Note: the PDK is modified. The flow below ran on ASAP7 with modified .lib files, in which the cells' delays, pin capacitances and power were randomly rescaled. The results are therefore not those of the original ASAP7. The other PDK files (.lef, .gds, wire RC) are unchanged.

$ cat config.mk
export PLATFORM = asap7
export DESIGN_NAME = fetch_unit
export DESIGN_NICKNAME = d
export VERILOG_FILES = /design/src/rtl/fetch_unit_pkg.sv /design/src/rtl/fetch_predecode.sv /design/src/rtl/fetch_unit.sv
export SDC_FILE = /design/constraint.sdc
export NUM_CORES = 1
export LEC_CHECK = 0
export BUFFER_PORTS_ARGS = -buffer_cell BUFx2_ASAP7_75t_R
export CORE_ASPECT_RATIO = 1.75
export CORE_UTILIZATION = 28
export CORNER = TC
export DETAILED_ROUTE_END_ITERATION = 7
export GPL_TIMING_DRIVEN = 0
export PLACE_DENSITY = 0.57
export SLEW_MARGIN = 15
export SYNTH_ARGS = -nofsm -noshare
export SYNTH_HDL_FRONTEND = slang
export SYNTH_SLANG_ARGS = --single-unit
export TC_NLDM_LIB_FILES = /design/modified/asap7sc7p5t_AO_RVT_TT_nldm_211120.lib /design/modified/asap7sc7p5t_INVBUF_RVT_TT_nldm_220122.lib /design/modified/asap7sc7p5t_OA_RVT_TT_nldm_211120.lib /design/modified/asap7sc7p5t_SIMPLE_RVT_TT_nldm_211120.lib /design/modified/asap7sc7p5t_SEQ_RVT_TT_nldm_220123.lib
export TNS_END_PERCENT = 30
$ cat constraint.sdc
# times in ps, capacitances in fF
create_clock -name clk -period 210 [get_ports clk]
set_input_delay 52.5 -clock clk [delete_from_list [all_inputs] [get_ports clk]]
set_output_delay 52.5 -clock clk [all_outputs]
set_load 0.5 [all_outputs]
$ cat src/rtl/fetch_unit_pkg.sv
// Constants shared between fetch, decode and the ROM image builder.
package fetch_unit_pkg;

  localparam int unsigned ADDR_W_DEFAULT = 10;

  localparam logic [5:0] OP_ADDI = 6'h10;
  localparam logic [5:0] OP_J    = 6'h28;

  localparam int unsigned OPCODE_MSB   = 31;
  localparam int unsigned OPCODE_LSB   = 26;
  localparam int unsigned J_TARGET_MSB = 25;
  localparam int unsigned J_TARGET_LSB = 0;

  typedef enum logic [0:0] {
    StIdle,
    StRun
  } fetch_state_e;

  function automatic logic [5:0] get_opcode(input logic [31:0] instr);
    return instr[OPCODE_MSB:OPCODE_LSB];
  endfunction

endpackage

$ cat src/rtl/fetch_predecode.sv
// Combinational predecode: spots unconditional jumps and picks the next PC.
module fetch_predecode
  import fetch_unit_pkg::*;
#(
  parameter int unsigned ADDR_W = ADDR_W_DEFAULT
) (
  input  logic [ADDR_W-1:0] pc,
  input  logic [31:0]       rom_data,
  output logic              is_jump,
  output logic [ADDR_W-1:0] next_pc
);

  logic [J_TARGET_MSB-J_TARGET_LSB:0] j_target;
  logic                               unused_target;

  always_comb begin
    j_target = rom_data[J_TARGET_MSB:J_TARGET_LSB];
    is_jump  = (get_opcode(rom_data) == OP_J);
    // Target bits above the PC width are dropped.
    next_pc  = is_jump ? j_target[ADDR_W-1:0] : pc + ADDR_W'(1);
  end

  assign unused_target = ^j_target;

endmodule

$ cat src/rtl/fetch_unit.sv
// Instruction fetch sequencer: owns the PC, follows J via predecode and
// presents each fetched word in a single-entry valid/ready slot.
module fetch_unit
  import fetch_unit_pkg::*;
#(
  parameter int unsigned       ADDR_W   = ADDR_W_DEFAULT,
  parameter logic [ADDR_W-1:0] RESET_PC = '0
) (
  input  logic              clk,
  input  logic              rst_n,
  input  logic              fetch_en,
  output logic [ADDR_W-1:0] rom_addr,
  input  logic [31:0]       rom_data,
  input  logic              redirect_valid,
  input  logic [ADDR_W-1:0] redirect_pc,
  output logic              out_valid,
  input  logic              out_ready,
  output logic [31:0]       out_instr,
  output logic [ADDR_W-1:0] out_pc
);

  fetch_state_e      state_q, state_d;
  logic [ADDR_W-1:0] pc_q, pc_d;
  logic [ADDR_W-1:0] slot_pc_q, slot_pc_d;
  logic [31:0]       instr_q, instr_d;
  logic              valid_q, valid_d;

  logic              run;
  logic              slot_free;
  logic              capture;
  logic [ADDR_W-1:0] next_pc;
  logic              unused_is_jump;

  fetch_predecode #(
    .ADDR_W (ADDR_W)
  ) u_predecode (
    .pc       (pc_q),
    .rom_data (rom_data),
    .is_jump  (unused_is_jump),
    .next_pc  (next_pc)
  );

  // State register
  always_ff @(posedge clk) begin
    if (!rst_n) begin
      state_q <= StIdle;
    end else begin
      state_q <= state_d;
    end
  end

  // Next-state logic; redirects never touch the state
  always_comb begin
    state_d = state_q;
    unique case (state_q)
      StIdle:  if (fetch_en)  state_d = StRun;
      StRun:   if (!fetch_en) state_d = StIdle;
      default: state_d = StIdle;
    endcase
  end

  // Outputs
  always_comb begin
    run       = (state_q == StRun);
    rom_addr  = pc_q;
    out_valid = valid_q;
    out_instr = instr_q;
    out_pc    = slot_pc_q;
  end

  // PC and slot next-state; redirect wins over capture and over acceptance
  always_comb begin
    slot_free = !valid_q || out_ready;
    capture   = run && !redirect_valid && slot_free;
    pc_d      = pc_q;
    slot_pc_d = slot_pc_q;
    instr_d   = instr_q;
    valid_d   = valid_q;
    if (redirect_valid) begin
      pc_d    = redirect_pc;
      valid_d = 1'b0;
    end else if (capture) begin
      pc_d      = next_pc;
      slot_pc_d = pc_q;
      instr_d   = rom_data;
      valid_d   = 1'b1;
    end else if (valid_q && out_ready) begin
      valid_d = 1'b0;
    end
  end

  always_ff @(posedge clk) begin
    if (!rst_n) begin
      pc_q      <= RESET_PC;
      slot_pc_q <= '0;
      instr_q   <= '0;
      valid_q   <= 1'b0;
    end else begin
      pc_q      <= pc_d;
      slot_pc_q <= slot_pc_d;
      instr_q   <= instr_d;
      valid_q   <= valid_d;
    end
  end

endmodule

$ cat asap7_excerpts/config.mk
# Excerpt of asap7/config.mk
# A value set with ?= is a default, which the design's own settings replace.
export DONT_USE_CELLS          = *x1p*_ASAP7* *xp*_ASAP7*
export DONT_USE_CELLS          += SDF* ICG*
export IO_PLACER_H             ?= M4
export IO_PLACER_V             ?= M5
export MIN_ROUTING_LAYER       ?= M2
export MIN_CLK_ROUTING_LAYER   ?= M4
export MAX_ROUTING_LAYER       ?= M7
$ cat asap7_excerpts/tech.lef
# Excerpt of asap7/lef/asap7_tech_1x_201209.lef
LAYER M1
  TYPE ROUTING ;
  DIRECTION VERTICAL ;
  PITCH 0.036 ;
  WIDTH 0.018 ;
END M1
LAYER M2
  TYPE ROUTING ;
  DIRECTION HORIZONTAL ;
  WIDTH 0.018 ;
  PITCH 0.045 0.036 ;
END M2
LAYER M3
  TYPE ROUTING ;
  DIRECTION VERTICAL ;
  PITCH 0.036 ;
  WIDTH 0.018 ;
END M3
LAYER M4
  TYPE ROUTING ;
  DIRECTION HORIZONTAL ;
  PITCH 0.048 ;
  WIDTH 0.024 ;
END M4
LAYER M5
  TYPE ROUTING ;
  DIRECTION VERTICAL ;
  PITCH 0.048 ;
  WIDTH 0.024 ;
END M5
LAYER M6
  TYPE ROUTING ;
  DIRECTION HORIZONTAL ;
  PITCH 0.064 ;
  WIDTH 0.032 ;
END M6
LAYER M7
  TYPE ROUTING ;
  DIRECTION VERTICAL ;
  PITCH 0.064 ;
  WIDTH 0.032 ;
  TYPE ROUTING ;
  DIRECTION VERTICAL ;
END M7
# Excerpt of asap7/lef/asap7sc7p5t_28_R_1x_220121a.lef
SITE asap7sc7p5t
  CLASS CORE ;
  SIZE 0.054 BY 0.270 ;
END asap7sc7p5t
$ cat asap7_excerpts/setRC.tcl
# Excerpt of asap7/setRC.tcl
# Resistance in kohm and capacitance in fF, per um of wire. Final timing uses extracted values instead.
set_layer_rc -layer M2 -resistance 4.62311E-02 -capacitance 1.84542E-01
set_layer_rc -layer M3 -resistance 3.63251E-02 -capacitance 1.53955E-01
set_layer_rc -layer M4 -resistance 2.03083E-02 -capacitance 1.89434E-01
set_layer_rc -layer M5 -resistance 1.93005E-02 -capacitance 1.71593E-01
set_layer_rc -layer M6 -resistance 1.18619E-02 -capacitance 1.76146E-01
set_layer_rc -layer M7 -resistance 1.25311E-02 -capacitance 1.47030E-01
set_wire_rc -signal -resistance 3.23151E-02 -capacitance 1.73323E-01
set_wire_rc -clock -resistance 5.13971E-02 -capacitance 1.44549E-01
$ cat asap7_excerpts/modified/cells.lib
/* Modified .lib (not the original ASAP7 values) */
/* Excerpt of the modified library that the flow read. Cells: for some kinds of gate, the type with
   the most total area after synthesis (run 1). It also covers part of the worst setup path after
   synthesis (run 1). Some of that path's arcs have their delay table, with only the index points
   near the path's slews and loads. Of an arc's conditions, only those that set its delay on the
   path are kept. Further tables are examples, with their first few index points only. All files
   have the units and conditions of the first. Other cells, attributes and tables are omitted. */
/* /design/modified/asap7sc7p5t_AO_RVT_TT_nldm_211120.lib (modified) */
library (asap7sc7p5t_AO_RVT_TT_nldm_211120) {
  delay_model : table_lookup;
  capacitive_load_unit (1,ff);
  leakage_power_unit : "1pW";
  time_unit : "1ps";
  voltage_unit : "1V";
  nom_voltage : 0.7;
  lu_table_template (delay_template_7x7_x1) {
    variable_1 : input_net_transition;
    variable_2 : total_output_net_capacitance;
  }
  cell (AO22x1_ASAP7_75t_R) {
    area : 0.13122;
    leakage_power () {
      value : 190.834;
    }
    pin (Y) {
      direction : output;
      function : "(A1 * A2) + (B1 * B2)";
      max_capacitance : 46.08;
      timing () {
        related_pin : "A1";
        timing_sense : positive_unate;
        timing_type : combinational;
        cell_rise (delay_template_7x7_x1) {
          index_1 ("5, 10, 20");
          index_2 ("0.72, 1.44, 2.88");
          values ( \
            "18.9263, 22.1583, 27.803", \
            "19.9925, 23.2221, 28.8668", \
            "22.0713, 25.2935, 30.9408" \
          );
        }
      }
    }
    pin (A1) {
      direction : input;
      capacitance : 0.384485;
    }
    pin (A2) {
      direction : input;
      capacitance : 0.420833;
    }
    pin (B1) {
      direction : input;
      capacitance : 0.40884;
    }
    pin (B2) {
      direction : input;
      capacitance : 0.436145;
    }
  }
}
/* /design/modified/asap7sc7p5t_INVBUF_RVT_TT_nldm_220122.lib (modified) */
library (asap7sc7p5t_INVBUF_RVT_TT_nldm_211120) {
  lu_table_template (delay_template_7x7_x1) {
    variable_1 : input_net_transition;
    variable_2 : total_output_net_capacitance;
  }
  power_lut_template (power_template_7x7_x1) {
    variable_1 : input_transition_time;
    variable_2 : total_output_net_capacitance;
  }
  cell (BUFx2_ASAP7_75t_R) {
    area : 0.0729;
    leakage_power () {
      value : 263.302;
    }
    pin (Y) {
      direction : output;
      function : "A";
      max_capacitance : 92.16;
      internal_power () {
        related_pin : "A";
        rise_power (power_template_7x7_x1) {
          index_1 ("5, 10");
          index_2 ("1.44, 2.88, 5.76");
          values ( \
            "0.187696, 0.196672, 0.204778", \
            "0.18376, 0.191991, 0.201169" \
          );
        }
      }
    }
    pin (A) {
      direction : input;
      capacitance : 0.438109;
    }
  }
  cell (BUFx3_ASAP7_75t_R) {
    area : 0.08748;
    pin (Y) {
      direction : output;
      function : "A";
      max_capacitance : 92.16;
      timing () {
        related_pin : "A";
        timing_sense : positive_unate;
        timing_type : combinational;
        cell_rise (delay_template_7x7_x1) {
          index_1 ("5, 10");
          index_2 ("1.44, 2.88, 5.76");
          values ( \
            "15.796, 18.2753, 22.6232", \
            "17.6212, 20.0882, 24.4335" \
          );
        }
      }
    }
    pin (A) {
      direction : input;
      capacitance : 0.516264;
    }
  }
  cell (BUFx6f_ASAP7_75t_R) {
    area : 0.1458;
    pin (Y) {
      direction : output;
      function : "A";
      max_capacitance : 184.32;
      timing () {
        related_pin : "A";
        timing_sense : positive_unate;
        timing_type : combinational;
        cell_fall (delay_template_7x7_x1) {
          index_1 ("10, 20");
          index_2 ("5.76, 11.52");
          values ( \
            "20.5343, 24.4147", \
            "24.1833, 28.0641" \
          );
        }
      }
    }
    pin (A) {
      direction : input;
      capacitance : 0.986353;
    }
  }
  cell (INVx1_ASAP7_75t_R) {
    area : 0.04374;
    leakage_power () {
      value : 110.503;
    }
    pin (Y) {
      direction : output;
      function : "!A";
      max_capacitance : 46.08;
      timing () {
        related_pin : "A";
        timing_sense : negative_unate;
        timing_type : combinational;
        cell_rise (delay_template_7x7_x1) {
          index_1 ("5, 10");
          index_2 ("0.72, 1.44");
          values ( \
            "4.28243, 6.10158", \
            "5.3936, 7.20186" \
          );
        }
      }
    }
    pin (A) {
      direction : input;
      capacitance : 0.51454;
    }
  }
}
/* /design/modified/asap7sc7p5t_OA_RVT_TT_nldm_211120.lib (modified) */
library (asap7sc7p5t_OA_RVT_TT_nldm_211120) {
  lu_table_template (delay_template_7x7_x1) {
    variable_1 : input_net_transition;
    variable_2 : total_output_net_capacitance;
  }
  power_lut_template (power_template_7x7_x1) {
    variable_1 : input_transition_time;
    variable_2 : total_output_net_capacitance;
  }
  cell (OA211x2_ASAP7_75t_R) {
    area : 0.11664;
    leakage_power () {
      value : 346.997;
    }
    pin (Y) {
      direction : output;
      function : "(A1 * B * C) + (A2 * B * C)";
      max_capacitance : 92.16;
      timing () {
        related_pin : "B";
        timing_sense : positive_unate;
        timing_type : combinational;
        when : "(A1 * !A2 * C)";
        cell_rise (delay_template_7x7_x1) {
          index_1 ("10, 20");
          index_2 ("1.44, 2.88, 5.76");
          values ( \
            "22.2461, 25.5183, 30.987", \
            "24.1356, 27.4062, 32.8695" \
          );
        }
      }
      internal_power () {
        related_pin : "C";
        when : "(!A1 * A2 * B)";
        rise_power (power_template_7x7_x1) {
          index_1 ("5, 10, 20");
          index_2 ("1.44, 2.88, 5.76");
          values ( \
            "0.257256, 0.265706, 0.276502", \
            "0.254561, 0.263202, 0.27474", \
            "0.252642, 0.26062, 0.271464" \
          );
        }
      }
    }
    pin (A1) {
      direction : input;
      capacitance : 0.351426;
    }
    pin (A2) {
      direction : input;
      capacitance : 0.372174;
    }
    pin (B) {
      direction : input;
      capacitance : 0.283545;
    }
    pin (C) {
      direction : input;
      capacitance : 0.291207;
    }
  }
  cell (OA21x2_ASAP7_75t_R) {
    area : 0.10206;
    pin (Y) {
      direction : output;
      function : "(A1 * B) + (A2 * B)";
      max_capacitance : 92.16;
      timing () {
        related_pin : "A1";
        timing_sense : positive_unate;
        timing_type : combinational;
        cell_rise (delay_template_7x7_x1) {
          index_1 ("5, 10");
          index_2 ("1.44, 2.88, 5.76");
          values ( \
            "16.6176, 19.523, 24.5659", \
            "17.8158, 20.7193, 25.7559" \
          );
        }
      }
    }
    pin (A1) {
      direction : input;
      capacitance : 0.399372;
    }
    pin (A2) {
      direction : input;
      capacitance : 0.421122;
    }
    pin (B) {
      direction : input;
      capacitance : 0.412311;
    }
  }
}
/* /design/modified/asap7sc7p5t_SIMPLE_RVT_TT_nldm_211120.lib (modified) */
library (asap7sc7p5t_SIMPLE_RVT_TT_nldm_211120) {
  lu_table_template (delay_template_7x7_x1) {
    variable_1 : input_net_transition;
    variable_2 : total_output_net_capacitance;
  }
  cell (AND2x2_ASAP7_75t_R) {
    area : 0.08748;
    leakage_power () {
      value : 281.598;
    }
    pin (Y) {
      direction : output;
      function : "(A * B)";
      max_capacitance : 92.16;
      timing () {
        related_pin : "A";
        timing_sense : positive_unate;
        timing_type : combinational;
        cell_rise (delay_template_7x7_x1) {
          index_1 ("5, 10, 20");
          index_2 ("1.44, 2.88");
          values ( \
            "19.4254, 23.0074", \
            "20.6363, 24.2075", \
            "22.944, 26.5091" \
          );
        }
      }
    }
    pin (A) {
      direction : input;
      capacitance : 0.420494;
    }
    pin (B) {
      direction : input;
      capacitance : 0.4579;
    }
  }
  cell (NAND2x1_ASAP7_75t_R) {
    area : 0.08748;
    leakage_power () {
      value : 116.781;
    }
    pin (Y) {
      direction : output;
      function : "(!A) + (!B)";
      max_capacitance : 46.08;
      timing () {
        related_pin : "A";
        timing_sense : negative_unate;
        timing_type : combinational;
        cell_rise (delay_template_7x7_x1) {
          index_1 ("10, 20");
          index_2 ("0.72, 1.44");
          values ( \
            "14.3901, 18.0333", \
            "18.7433, 22.3179" \
          );
        }
      }
    }
    pin (A) {
      direction : input;
      capacitance : 1.0694;
    }
    pin (B) {
      direction : input;
      capacitance : 1.06956;
    }
  }
  cell (NOR2x1_ASAP7_75t_R) {
    area : 0.08748;
    leakage_power () {
      value : 206.798;
    }
    pin (Y) {
      direction : output;
      function : "(!A * !B)";
      max_capacitance : 46.08;
      timing () {
        related_pin : "A";
        timing_sense : negative_unate;
        timing_type : combinational;
        cell_rise (delay_template_7x7_x1) {
          index_1 ("5, 10");
          index_2 ("0.72, 1.44");
          values ( \
            "7.40693, 9.64603", \
            "8.60691, 10.8637" \
          );
        }
      }
    }
    pin (A) {
      direction : input;
      capacitance : 1.06144;
    }
    pin (B) {
      direction : input;
      capacitance : 1.07821;
    }
  }
  cell (OR2x2_ASAP7_75t_R) {
    area : 0.08748;
    leakage_power () {
      value : 231.286;
    }
    pin (Y) {
      direction : output;
      function : "(A) + (B)";
      max_capacitance : 92.16;
      timing () {
        related_pin : "A";
        timing_sense : positive_unate;
        timing_type : combinational;
        cell_fall (delay_template_7x7_x1) {
          index_1 ("5, 10, 20");
          index_2 ("1.44, 2.88");
          values ( \
            "17.7018, 20.3114", \
            "18.7465, 21.3484", \
            "20.7247, 23.3282" \
          );
        }
      }
    }
    pin (A) {
      direction : input;
      capacitance : 0.456045;
    }
    pin (B) {
      direction : input;
      capacitance : 0.468688;
    }
  }
  cell (OR5x1_ASAP7_75t_R) {
    area : 0.11664;
    pin (Y) {
      direction : output;
      function : "(A) + (B) + (C) + (D) + (E)";
      max_capacitance : 46.08;
      timing () {
        related_pin : "E";
        timing_sense : positive_unate;
        timing_type : combinational;
        cell_fall (delay_template_7x7_x1) {
          index_1 ("5, 10");
          index_2 ("0.72, 1.44, 2.88, 5.76");
          values ( \
            "34.5254, 37.9892, 43.4946, 52.5124", \
            "35.3629, 38.7988, 44.336, 53.3506" \
          );
        }
      }
    }
    pin (A) {
      direction : input;
      capacitance : 0.464995;
    }
    pin (B) {
      direction : input;
      capacitance : 0.4227;
    }
    pin (C) {
      direction : input;
      capacitance : 0.421205;
    }
    pin (D) {
      direction : input;
      capacitance : 0.421772;
    }
    pin (E) {
      direction : input;
      capacitance : 0.45535;
    }
  }
  cell (XNOR2x2_ASAP7_75t_R) {
    area : 0.16038;
    leakage_power () {
      value : 428.132;
    }
    pin (Y) {
      direction : output;
      function : "(A * B) + (!A * !B)";
      max_capacitance : 92.16;
      timing () {
        related_pin : "A";
        timing_sense : positive_unate;
        timing_type : combinational;
        when : "B";
        cell_rise (delay_template_7x7_x1) {
          index_1 ("5, 10, 20");
          index_2 ("1.44, 2.88, 5.76");
          values ( \
            "20.78, 24.287, 30.3094", \
            "21.8756, 25.3821, 31.4058", \
            "24.009, 27.5038, 33.5051" \
          );
        }
      }
    }
    pin (A) {
      direction : input;
      capacitance : 0.904569;
    }
    pin (B) {
      direction : input;
      capacitance : 0.874524;
    }
  }
}
/* /design/modified/asap7sc7p5t_SEQ_RVT_TT_nldm_220123.lib (modified) */
library (asap7sc7p5t_SEQ_RVT_TT_nldm_220123) {
  lu_table_template (delay_template_7x7) {
    variable_1 : input_net_transition;
    variable_2 : total_output_net_capacitance;
  }
  power_lut_template (passive_power_template_7x1) {
    variable_1 : input_transition_time;
  }
  cell (DFFHQNx1_ASAP7_75t_R) {
    area : 0.2916;
    leakage_power () {
      value : 411.229;
    }
    pin (QN) {
      direction : output;
      function : "IQN";
      max_capacitance : 46.08;
      timing () {
        related_pin : "CLK";
        timing_sense : non_unate;
        timing_type : rising_edge;
        cell_rise (delay_template_7x7) {
          index_1 ("5, 10, 20");
          index_2 ("0.72, 1.44");
          values ( \
            "39.8528, 43.9947", \
            "41.3196, 45.4662", \
            "44.0892, 48.237" \
          );
        }
      }
    }
    pin (CLK) {
      direction : input;
      capacitance : 0.427262;
      internal_power () {
        when : "(!D * !QN)";
        fall_power (passive_power_template_7x1) {
          index_1 ("5, 10, 20");
          values ( \
            "0.671389, 0.667374, 0.660472" \
          );
        }
      }
    }
    pin (D) {
      direction : input;
      capacitance : 0.50294;
    }
    ff (IQN,IQNN) {
      clocked_on : "CLK";
      next_state : "!D";
    }
  }
}
The following results are with the modified .lib, not the original.
The excerpt's cells in the synthesized netlist (run 1).
Cells by type: DFFHQNx1 (number 54, area of all instances 15.746 sq um); OA211x2 (number 47, area of all instances 5.482 sq um); BUFx2 (number 59, area of all instances 4.301 sq um); OR2x2 (number 30, area of all instances 2.624 sq um); INVx1 (number 59, area of all instances 2.581 sq um); NAND2x1 (number 18, area of all instances 1.575 sq um); OA21x2 (number 11, area of all instances 1.123 sq um); AO22x1 (number 8, area of all instances 1.050 sq um); BUFx6f (number 5, area of all instances 0.729 sq um); XNOR2x2 (number 4, area of all instances 0.642 sq um); AND2x2 (number 6, area of all instances 0.525 sq um); BUFx3 (number 4, area of all instances 0.350 sq um); NOR2x1 (number 3, area of all instances 0.262 sq um); OR5x1 (number 2, area of all instances 0.233 sq um); other types (11) (number 24, area of all instances 2.931 sq um); total (number 334, area of all instances 40.153 sq um).

Worst setup path after synthesis (run 1), arc by arc. OpenSTA, ideal clock, no wires.

Path type: input -> register. Input arrival: 52.5 ps.

Arcs: OR2x2 (pins A to Y, transitions fall to fall, slew at the input 0.0 ps, load capacitance 0.46 fF, arc delay 14.9 ps, arrival at the output 67.4 ps); OR5x1 (pins E to Y, transitions fall to fall, slew at the input 6.0 ps, load capacitance 1.69 fF, arc delay 39.1 ps, arrival at the output 106.5 ps); BUFx6f (pins A to Y, transitions fall to fall, slew at the input 17.8 ps, load capacitance 6.29 fF, arc delay 23.7 ps, arrival at the output 130.2 ps); NAND2x1 (pins A to Y, transitions fall to rise, slew at the input 12.3 ps, load capacitance 0.28 fF, arc delay 13.2 ps, arrival at the output 143.4 ps); OA211x2 (pins B to Y, transitions rise to rise, slew at the input 12.4 ps, load capacitance 0.39 fF, arc delay 20.3 ps, arrival at the output 163.7 ps); OA21x2 (pins A1 to Y, transitions rise to rise, slew at the input 7.8 ps, load capacitance 0.52 fF, arc delay 15.4 ps, arrival at the output 179.2 ps); BUFx3 (pins A to Y, transitions rise to rise, slew at the input 6.7 ps, load capacitance 0.50 fF, arc delay 14.8 ps, arrival at the output 194.0 ps).

Arrival time: 194.0 ps. Data required time: 198.3 ps. Setup slack: 4.4 ps.

The following results are with the modified .lib, not the original.
==> impl_metrics.toml, run 1 <==
[run_status]
status = "finished clean"

[clock_network]
clock_path_buffers = 2
cts_tree = "built"
cts.sinks = 54
insertion_delay_ps = 60
cts_hold_buf = 0
htreeDepth = 2
cts_root_buf = "BUFx4"
clk_pin_slew_worst_paths_ps = 30
cts_buffers = 5

[worst_hold_path]
hp-class = "in -> reg"
min_from = "fetch_en"
hold_depth = 2
hold_end = "run"

[floorplan]
die_h_um = 17.8
coreArea_um2 = 141
die_width_um = 11.1
die_area_um2 = 197
num_rows = 58
initial_core_util = 0.284
io_pins = 100

[global_routing]
grt_pass1_wl_mm = 1.54
grt_use_total = 0.0623
grt_pass1_vias = 3137
overflow = 0
grt_max_degree = 16

[sta]
finalHoldViolCount = 0
min_period_over_period = 0.991
finalClockSkew_ps = 3.64
maxSlewViolCount = 0
slew_headroom = 0.867
setup_viol = 0
rsz0062_at_grt = "yes"
period_minus_slack_ps = 208
worst_pin_slew_ps = 42.7
max_freq_ghz = 4.80

[synthesis]
yosysTopAreaCell = "DFFHQNx1"
syn-cell-area_um2 = 40.2
ys_top_cells_by_area = "DFFHQNx1 39%, OA211x2 14%, BUFx2 11%"
yosysTopAreaCellShare = 0.392
synth_seq_cells = 54
seq_area_frac_synth = 0.392
synth_top_cells_by_count = "59 x BUFx2, 59 x INVx1, 54 x DFFHQNx1"
synth_ff_type = "DFFHQNx1"
synthDistinctLibCells = 25
synth_cells = 334
syn_nets = 381
ys_warn_count = 1
synth_area_per_cell_um2 = 0.120
async_flop_share = 0

[placement]
port_buffers = 98
place_area_um2 = 50.7
dp_hpwl_um = 784
placed_cells = 548
gp_congestion = 0.530

[drt]
first_iter_violations = 70
wl_m3_um = 530
wl_per_cell_um = 1.79
final_antenna_net_count = 0
drc = 0
vias_per_cell = 5.40
routed_wl_mm = 1.01
vias = 3041
drt_pass1_iterations = 3
wl_m4_um = 63
routed.top_layer = "M5"
drt-m2-wl_um = 354

[setup_path]
rr_startpoint = "rom_addr[0]"
worstPathRequired_ps = 158
r2r_slack_ps = 3
cp-start-kind = "register"
worstRegToRegCells = 6
endpoint_kind = "output port"
arrival_ps = 156
r2r_end = "rom_addr[9]"
setup.worst_path.class = "reg -> out"
path_max_fanout = 4

[pwr]
peakVddDrop_mv = 3.83
leakagePower_nw = 99.2
p_total_mw = 0.672
power_density_nw_per_um2 = 12800

[final_layout]
multi_input_area_um2 = 16.4
final_layout_size_suffix_gt1_frac = 0.635
fin_nets = 493
antenna_cells = 0
nFillCells = 783
seqCellArea_um2 = 15.7
final_area_um2 = 52.4
syn_to_final_growth_pct = 30.6
final_cell_count_no_fill = 563

[flow_run]
drv_cap = 0
## layout by cell type (no fill, tap or decap), types with 2 or more instances in the layout
master	count
AND2x2	6
AO221x1	4
OR3x1	3
OA21x2	11
XNOR2x2	4
INVx1	57
NOR2x1	3
OR5x1	2
BUFx2	155
BUFx6f	7
BUFx4	5
OA211x2	47
AO32x1	2
AO21x1	3
OR2x2	30
OAI21x1	3
BUFx3	11
INVx2	2
AND3x1	4
AO22x1	8
NAND2x1	18
DFFHQNx1	54
## final cells by class
cell class                 count  area share
clock inverter                 1     0.00139
multi-input combinational    153       0.314
timing repair buffer         107       0.154
sequential                    54       0.300
buffer                        66       0.103
clock buffer                   7      0.0133
inverter                      59      0.0498
tap                          116      0.0645
## worst max-delay path, cell delays in order (launching register included)
cell and delay [ps]:
DFFHQNx1 57, INVx1 17, BUFx2 22
## worst max-delay path by stage
stage / startpoint / endpoint / depth (start not counted)
after floorplan: rom_data[27] / rom_addr[1] / 7
after global placement: rom_data[27] / rom_addr[1] / 8
after detailed placement: rom_data[28] / rom_addr[1] / 8
after CTS: rom_addr[0] / rom_addr[0] / 2
after global routing: rom_addr[1] / rom_addr[1] / 2
final: rom_addr[1] / rom_addr[1] / 2
## per-layer routing
metal	track usage	vias to the layer above
M1	-	1263
M2	0.119	1565
M3	0.137	149
M4	0.0171	64
M5	0.0287	0
M6	0	0
M7	0	-
## registers in the layout, indices dropped and copies added (netlist names)
name	count
out_pc	10
out_valid	1
out_instr	32
rom_addr	10
run	1
## per-stage QoR
step                      hold WS, ps   util  TNS (ps)  worst slack [ps]
final                            11.4  0.371         0              1.83
after CTS                        9.54  0.368     -3.84             -3.04
after floorplan                  59.6      -         0              4.35
after global placement           74.6  0.359      -731             -30.1
after global routing             8.22  0.371     -13.4             -3.25
after detailed placement         74.5  0.359      -788             -31.2
## repair_timing
| item | in CTS | in global routing |
|---|---|---|
| setup buffers | 5 | 4 |
| resized for setup | 5 | 3 |
| pin swaps | 5 | 3 |
| setup endpoints to repair | 14 | 18 |
## where the power goes
group          internal, mW  switching [mW]  total, mW
Clock                0.0632          0.0903      0.153
Sequential            0.377         0.00810      0.386
Combinational        0.0884          0.0444      0.133
Total                 0.529           0.143      0.672
## logic make-up after synthesis
kind of cell / Yosys count / share of synthesized area
AO/OA/AOI/OAI: 79 / 0.231
XOR/XNOR: 5 / 0.0203
buffers and inverters: 127 / 0.198
flip-flops: 54 / 0.392
AND/OR/NAND/NOR: 69 / 0.159
Note: power is estimated with default switching activity, not from simulation.
==> run 2, diff against run 1 <==
--- a/config.mk
+++ b/config.mk
@@ -5,6 +5,7 @@
 export SDC_FILE = /design/constraint.sdc
 export NUM_CORES = 1
 export LEC_CHECK = 0
+export ABC_AREA = 1
 export BUFFER_PORTS_ARGS = -buffer_cell BUFx2_ASAP7_75t_R
 export CORE_ASPECT_RATIO = 1.75
 export CORE_UTILIZATION = 28
@@ -12,6 +13,7 @@
 export DETAILED_ROUTE_END_ITERATION = 7
 export GPL_TIMING_DRIVEN = 0
 export PLACE_DENSITY = 0.57
+export SETUP_SLACK_MARGIN = 40.0
 export SLEW_MARGIN = 15
 export SYNTH_ARGS = -nofsm -noshare
 export SYNTH_HDL_FRONTEND = slang
The following results are with the modified .lib, not the original.
==> run 2 against run 1 <==
Net effect: worst setup slack improved by 7.9 ps; combinational power rose by 32%; synthesized cell count rose by 9.3%; die area rose by 5.3%; final cell count rose by 9.8%.
==> impl_metrics.toml, run 2 <==
[run_status]
status = "finished clean"

[drt]
first_iter_violations = 45
drc = 0
drt_pass1_iterations = 4
final_antenna_net_count = 0
vias = 3223
wl_per_cell_um = 1.75
routed_wl_mm = 1.08
vias_per_cell = 5.22

[placement]
place_area_um2 = 53.4
dp_slack_ps = -22.2
placed_cells = 582
port_buffers = 97
dp_hpwl_um = 829
gp_congestion = 0.492

[floorplan]
io_pins = 100
die_h_um = 18.3
num_rows = 60
die_width_um = 11.3
initial_core_util = 0.284
coreArea_um2 = 150
die_area_um2 = 208

[sta]
maxSlewViolCount = 0
tns_ps = 0
max_freq_ghz = 4.99
min_period_over_period = 0.954
finalHoldViolCount = 0
worst_pin_slew_ps = 64.9
period_minus_slack_ps = 200
setup_viol = 0
slew_headroom = 0.797
holdWs_ps = 10.8
finalClockSkew_ps = 3.26
rsz0062_at_grt = "yes"
fin_ws_ps = 9.76

[synthesis]
seq_area_frac_synth = 0.369
synth_seq_cells = 54
synth_most_common_cell = "INVx1"
synth_cells = 365
syn-cell-area_um2 = 42.7
yosysTopAreaCell = "DFFHQNx1"
synth_ff_type = "DFFHQNx1"
ys_top_cells_by_area = "DFFHQNx1 37%, OA21x2 11%, INVx1 7.9%"
yosysTopAreaCellShare = 0.369
ys_warn_count = 1
async_flop_share = 0
synth_top_cells_by_count = "77 x INVx1, 54 x DFFHQNx1, 48 x OA21x2"
synthDistinctLibCells = 23
syn_nets = 412
synth_area_per_cell_um2 = 0.117

[clock_network]
insertion_delay_ps = 59
clock_path_buffers = 2
clk_pin_slew_worst_paths_ps = 31
cts_root_buf = "BUFx4"
cts.sinks = 54
cts_tree = "built"
htreeDepth = 2
cts_buffers = 5
cts_hold_buf = 0

[final_layout]
final_cell_mix = "124 x BUFx2, 71 x INVx1, 54 x DFFHQNx1, 48 x OA21x2, 41 x BUFx3"
nFillCells = 824
seqCellArea_um2 = 15.7
post-route-util = 0.389
largest_reg_flops = 32
syn_to_final_growth_pct = 37.3
final_area_um2 = 58.6
multi_input_area_um2 = 17.8
layout_commonest_cell = "BUFx2"
final_layout_size_suffix_gt1_frac = 0.568
final_cell_count_no_fill = 618
antenna_cells = 0
fin_nets = 544

[setup_path]
setup.worst_path.class = "reg -> reg"
worstPathRequired_ps = 260
cp-start-kind = "register"
r2r_slack_ps = 10
path_max_fanout = 5
arrival_ps = 250
endpoint_kind = "register"

[pwr]
peakVddDrop_mv = 3.51
power_density_nw_per_um2 = 12200
leakagePower_nw = 120
p_total_mw = 0.714

[flow_run]
drv_cap = 0

[global_routing]
grt_pass1_wl_mm = 1.63
grt_pass1_vias = 3258
grt_use_total = 0.0631
grt_max_degree = 16
overflow = 0

[worst_hold_path]
hp-class = "in -> reg"
## run 2: cell count changes in the layout (fill, tap and decap cells not counted), sizes merged, moves of 6 or more
cell	previous run	this run
BUF	180	196
AND2	7	1
OA21	11	48
OR2	30	1
OAI21	3	19
AO22	8	0
NOR2	3	21
OA211	47	23
INV	60	79
NAND2	18	32
AOI21	0	11
## run 2: logic make-up (layout without fill, tap and decap cells)
logic type             count (synthesis)  count (layout)  synth area share
XOR/XNOR                               4               4            0.0150
flip-flops                            54              54             0.369
AND/OR/NAND/NOR                       60              61             0.130
AO/OA/AOI/OAI                        104             104             0.270
buffers and inverters                143             275             0.216
## run 2: what timing repair did
item,CTS,global route
endpoints found under the setup margin,106,106
gates resized for setup,40,8
gates cloned,3,3
hold endpoints to repair,0,0
pin swaps,6,8
setup buffers,19,3
## run 2: layer usage
layer / GRT usage / routed length, µm / part of all wire
M5: 0.0252 / 52 / 0.048
M6: 0 / 0 / 0
M3: 0.141 / 576 / 0.53
M7: 0 / 0 / 0
M2: 0.116 / 361 / 0.33
M4: 0.0234 / 91 / 0.084
## run 2: area by class of cell
| class | count | share of cell area |
|---|---|---|
| tap | 120 | 0.0598 |
| timing repair buffer | 124 | 0.179 |
| inverter | 78 | 0.0618 |
| clock inverter | 1 | 0.00125 |
| buffer | 65 | 0.112 |
| clock buffer | 7 | 0.0120 |
| sequential | 54 | 0.269 |
| multi-input combinational | 169 | 0.305 |
## run 2: where the power goes
part           switching, mW  internal [mW]
combinational         0.0608          0.114
clock                 0.0906         0.0632
sequential           0.00799          0.378
## run 2: worst paths after layout
kind / endpoint / from / depth (start not counted)
setup / recovery: out_instr[12] / out_valid / 7
hold / removal: run / fetch_en / 2
setup reg to reg: out_instr[12] / out_valid / 7
hold reg to reg: out_pc[5] / rom_addr[5] / 3
## run 2: critical path, cell delays in order, from the launching register on
cell	delay, ps
DFFHQNx1	52
NOR2x1	12
OR3x1	25
BUFx6f	24
BUFx4f	26
NAND2x1	13
OA211x2	22
BUFx2	17
==> run 3, diff against run 2 <==
--- a/config.mk
+++ b/config.mk
@@ -8,11 +8,11 @@
 export ABC_AREA = 1
 export BUFFER_PORTS_ARGS = -buffer_cell BUFx2_ASAP7_75t_R
 export CORE_ASPECT_RATIO = 1.75
-export CORE_UTILIZATION = 28
+export CORE_UTILIZATION = 35
 export CORNER = TC
 export DETAILED_ROUTE_END_ITERATION = 7
 export GPL_TIMING_DRIVEN = 0
-export PLACE_DENSITY = 0.57
+export PLACE_DENSITY = 0.66
 export SETUP_SLACK_MARGIN = 40.0
 export SLEW_MARGIN = 15
 export SYNTH_ARGS = -nofsm -noshare
The following results are with the modified .lib, not the original.
==> run 3 against run 2 <==
Net effect: clock skew rose by 0.054 ps; first-iteration DRC count shrank 13%; wire length decreased by 6.3%; non-clock buffer count up 1; worst setup slack got worse by 2.9 ps; global-route usage rose by 0.98 points; critical path type unchanged; critical endpoint is now rom_addr[8].
==> impl_metrics.toml, run 3 (synthesized netlist as in run 2, its figures left out) <==
[sta]
setup_viol = 0
slew_headroom = 0.818
rsz0062_at_grt = "yes"
fin_ws_ps = 6.87
max_freq_ghz = 4.92
finalClockSkew_ps = 3.31
period_minus_slack_ps = 203
min_period_over_period = 0.967
worst_pin_slew_ps = 58.2
finalHoldViolCount = 0
tns_ps = 0
maxSlewViolCount = 0

[pwr]
p_clk_frac = 0.216
switching_share = 0.223
switchingPower_mw = 0.160
sequentialPowerShare = 0.539
peakVddDrop_mv = 3.15
power_density_nw_per_um2 = 12300
internal_power_mw = 0.556
power_frac_comb = 0.245
leakagePower_nw = 120

[run_status]
status = "finished clean"

[final_layout]
seqCellArea_um2 = 15.7
fin_nets = 544
syn_to_final_growth_pct = 36.4
final_cell_mix = "123 x BUFx2, 72 x INVx1, 54 x DFFHQNx1, 48 x OA21x2, 42 x BUFx3"
final_layout_size_suffix_gt1_frac = 0.568
final_cell_count_no_fill = 604
antenna_cells = 0
nFillCells = 673
largest_reg_flops = 32
layout_commonest_cell = "BUFx2"
multi_input_area_um2 = 17.8

[clock_network]
clk_pin_slew_worst_paths_ps = 29
cts.sinks = 54
cts_buffers = 5
cts_tree = "built"
htreeDepth = 2
cts_root_buf = "BUFx4"
cts_hold_buf = 0
insertion_delay_ps = 60
clock_path_buffers = 2

[drt]
final_antenna_net_count = 0
drt_pass1_iterations = 4
vias = 3248
first_iter_violations = 39
wl_per_cell_um = 1.68
drc = 0
routed_wl_mm = 1.01
vias_per_cell = 5.38

[setup_path]
endpoint_kind = "register"
path_max_fanout = 10
worstPathRequired_ps = 267
cp-start-kind = "register"
arrival_ps = 260
setup.worst_path.class = "reg -> reg"

[floorplan]
die_area_um2 = 172
die_h_um = 16.6
die_width_um = 10.3
coreArea_um2 = 119
num_rows = 53
initial_core_util = 0.358
io_pins = 100

[placement]
placed_cells = 568
port_buffers = 97
dp_slack_ps = -20.2
gp_congestion = 0.526
dp_hpwl_um = 772

[flow_run]
drv_cap = 0

[worst_hold_path]
hp-class = "in -> reg"

[global_routing]
grt_max_degree = 16
grt_pass1_vias = 3252
grt_pass1_wl_mm = 1.59
overflow = 0
grt_use_total = 0.0730
-- run 3: changes by cell type in the layout (fill, tap and decap cells not counted), sizes merged --
| cell | delta |
|---|---|
| BUF | +1 |
| NAND2 | -1 |
-- run 3: layer usage --
layer  GRT usage  wire (µm)  up-vias
M6             0          0        0
M7             0          0        -
M4        0.0249         89       54
M5        0.0313         54        0
M2         0.133        328     1671
M3         0.163        542      171
M1             -          -     1352
-- run 3: what timing repair did --
item                                    CTS  global route
pin swaps                                 7            10
setup buffers                            18             4
endpoints found under the setup margin  106           106
endpoints found under the hold margin     0             0
gates resized for setup                  40             9
gates cloned                              4             2
-- run 3: stage by stage --
stage / instance area, µm² / power [mW] / hold slack (ps) / utilization
after floorplan: 42.9 / 0.507 / 54.1 / -
after global placement: 53.0 / 0.551 / 56.1 / 0.446
after detailed placement: 53.0 / 0.552 / 56.5 / 0.446
after CTS: 57.4 / 0.717 / 8.70 / 0.482
after global routing: 58.2 / 0.739 / 6.07 / 0.489
final: 58.2 / 0.716 / 11.4 / 0.489
-- run 3: power by group through the flow --
stage | clock network, mW | logic (mW) | registers [mW]
final | 0.155 | 0.176 | 0.386
after global placement | 0 | 0.149 | 0.402
after floorplan | 0 | 0.105 | 0.401
after detailed placement | 0 | 0.149 | 0.403
after CTS | 0.158 | 0.173 | 0.386
after global routing | 0.168 | 0.184 | 0.387
-- run 3: cell type report --
| class | instances | share of cell area |
|---|---|---|
| Sequential cell | 54 | 0.271 |
| Multi-Input combinational cell | 168 | 0.305 |
| Clock buffer | 7 | 0.0120 |
| Timing Repair Buffer | 125 | 0.181 |
| Inverter | 78 | 0.0619 |
| Clock inverter | 1 | 0.00125 |
| Tap cell | 106 | 0.0531 |
| Buffer | 65 | 0.115 |
-- run 3: critical path, stage by stage (launching register included) --
cell and delay, ps:
DFFHQNx1 52, NOR2x1 12, OR3x1 25, BUFx6f 26
NAND2x2 34, BUFx3 29, OAI22x1 8, INVx1 6
AOI21x1 7
-- run 3: path summary, 6_finish.rpt --
kind                                  start          end  slack (ps)  cells past startpoint
worst max-delay path              out_valid  rom_addr[8]           7                      8
worst min-delay path               fetch_en          run          11                      2
worst max register to register    out_valid  rom_addr[8]           7                      8
worst min register to register  rom_addr[7]  rom_addr[7]          70                      4
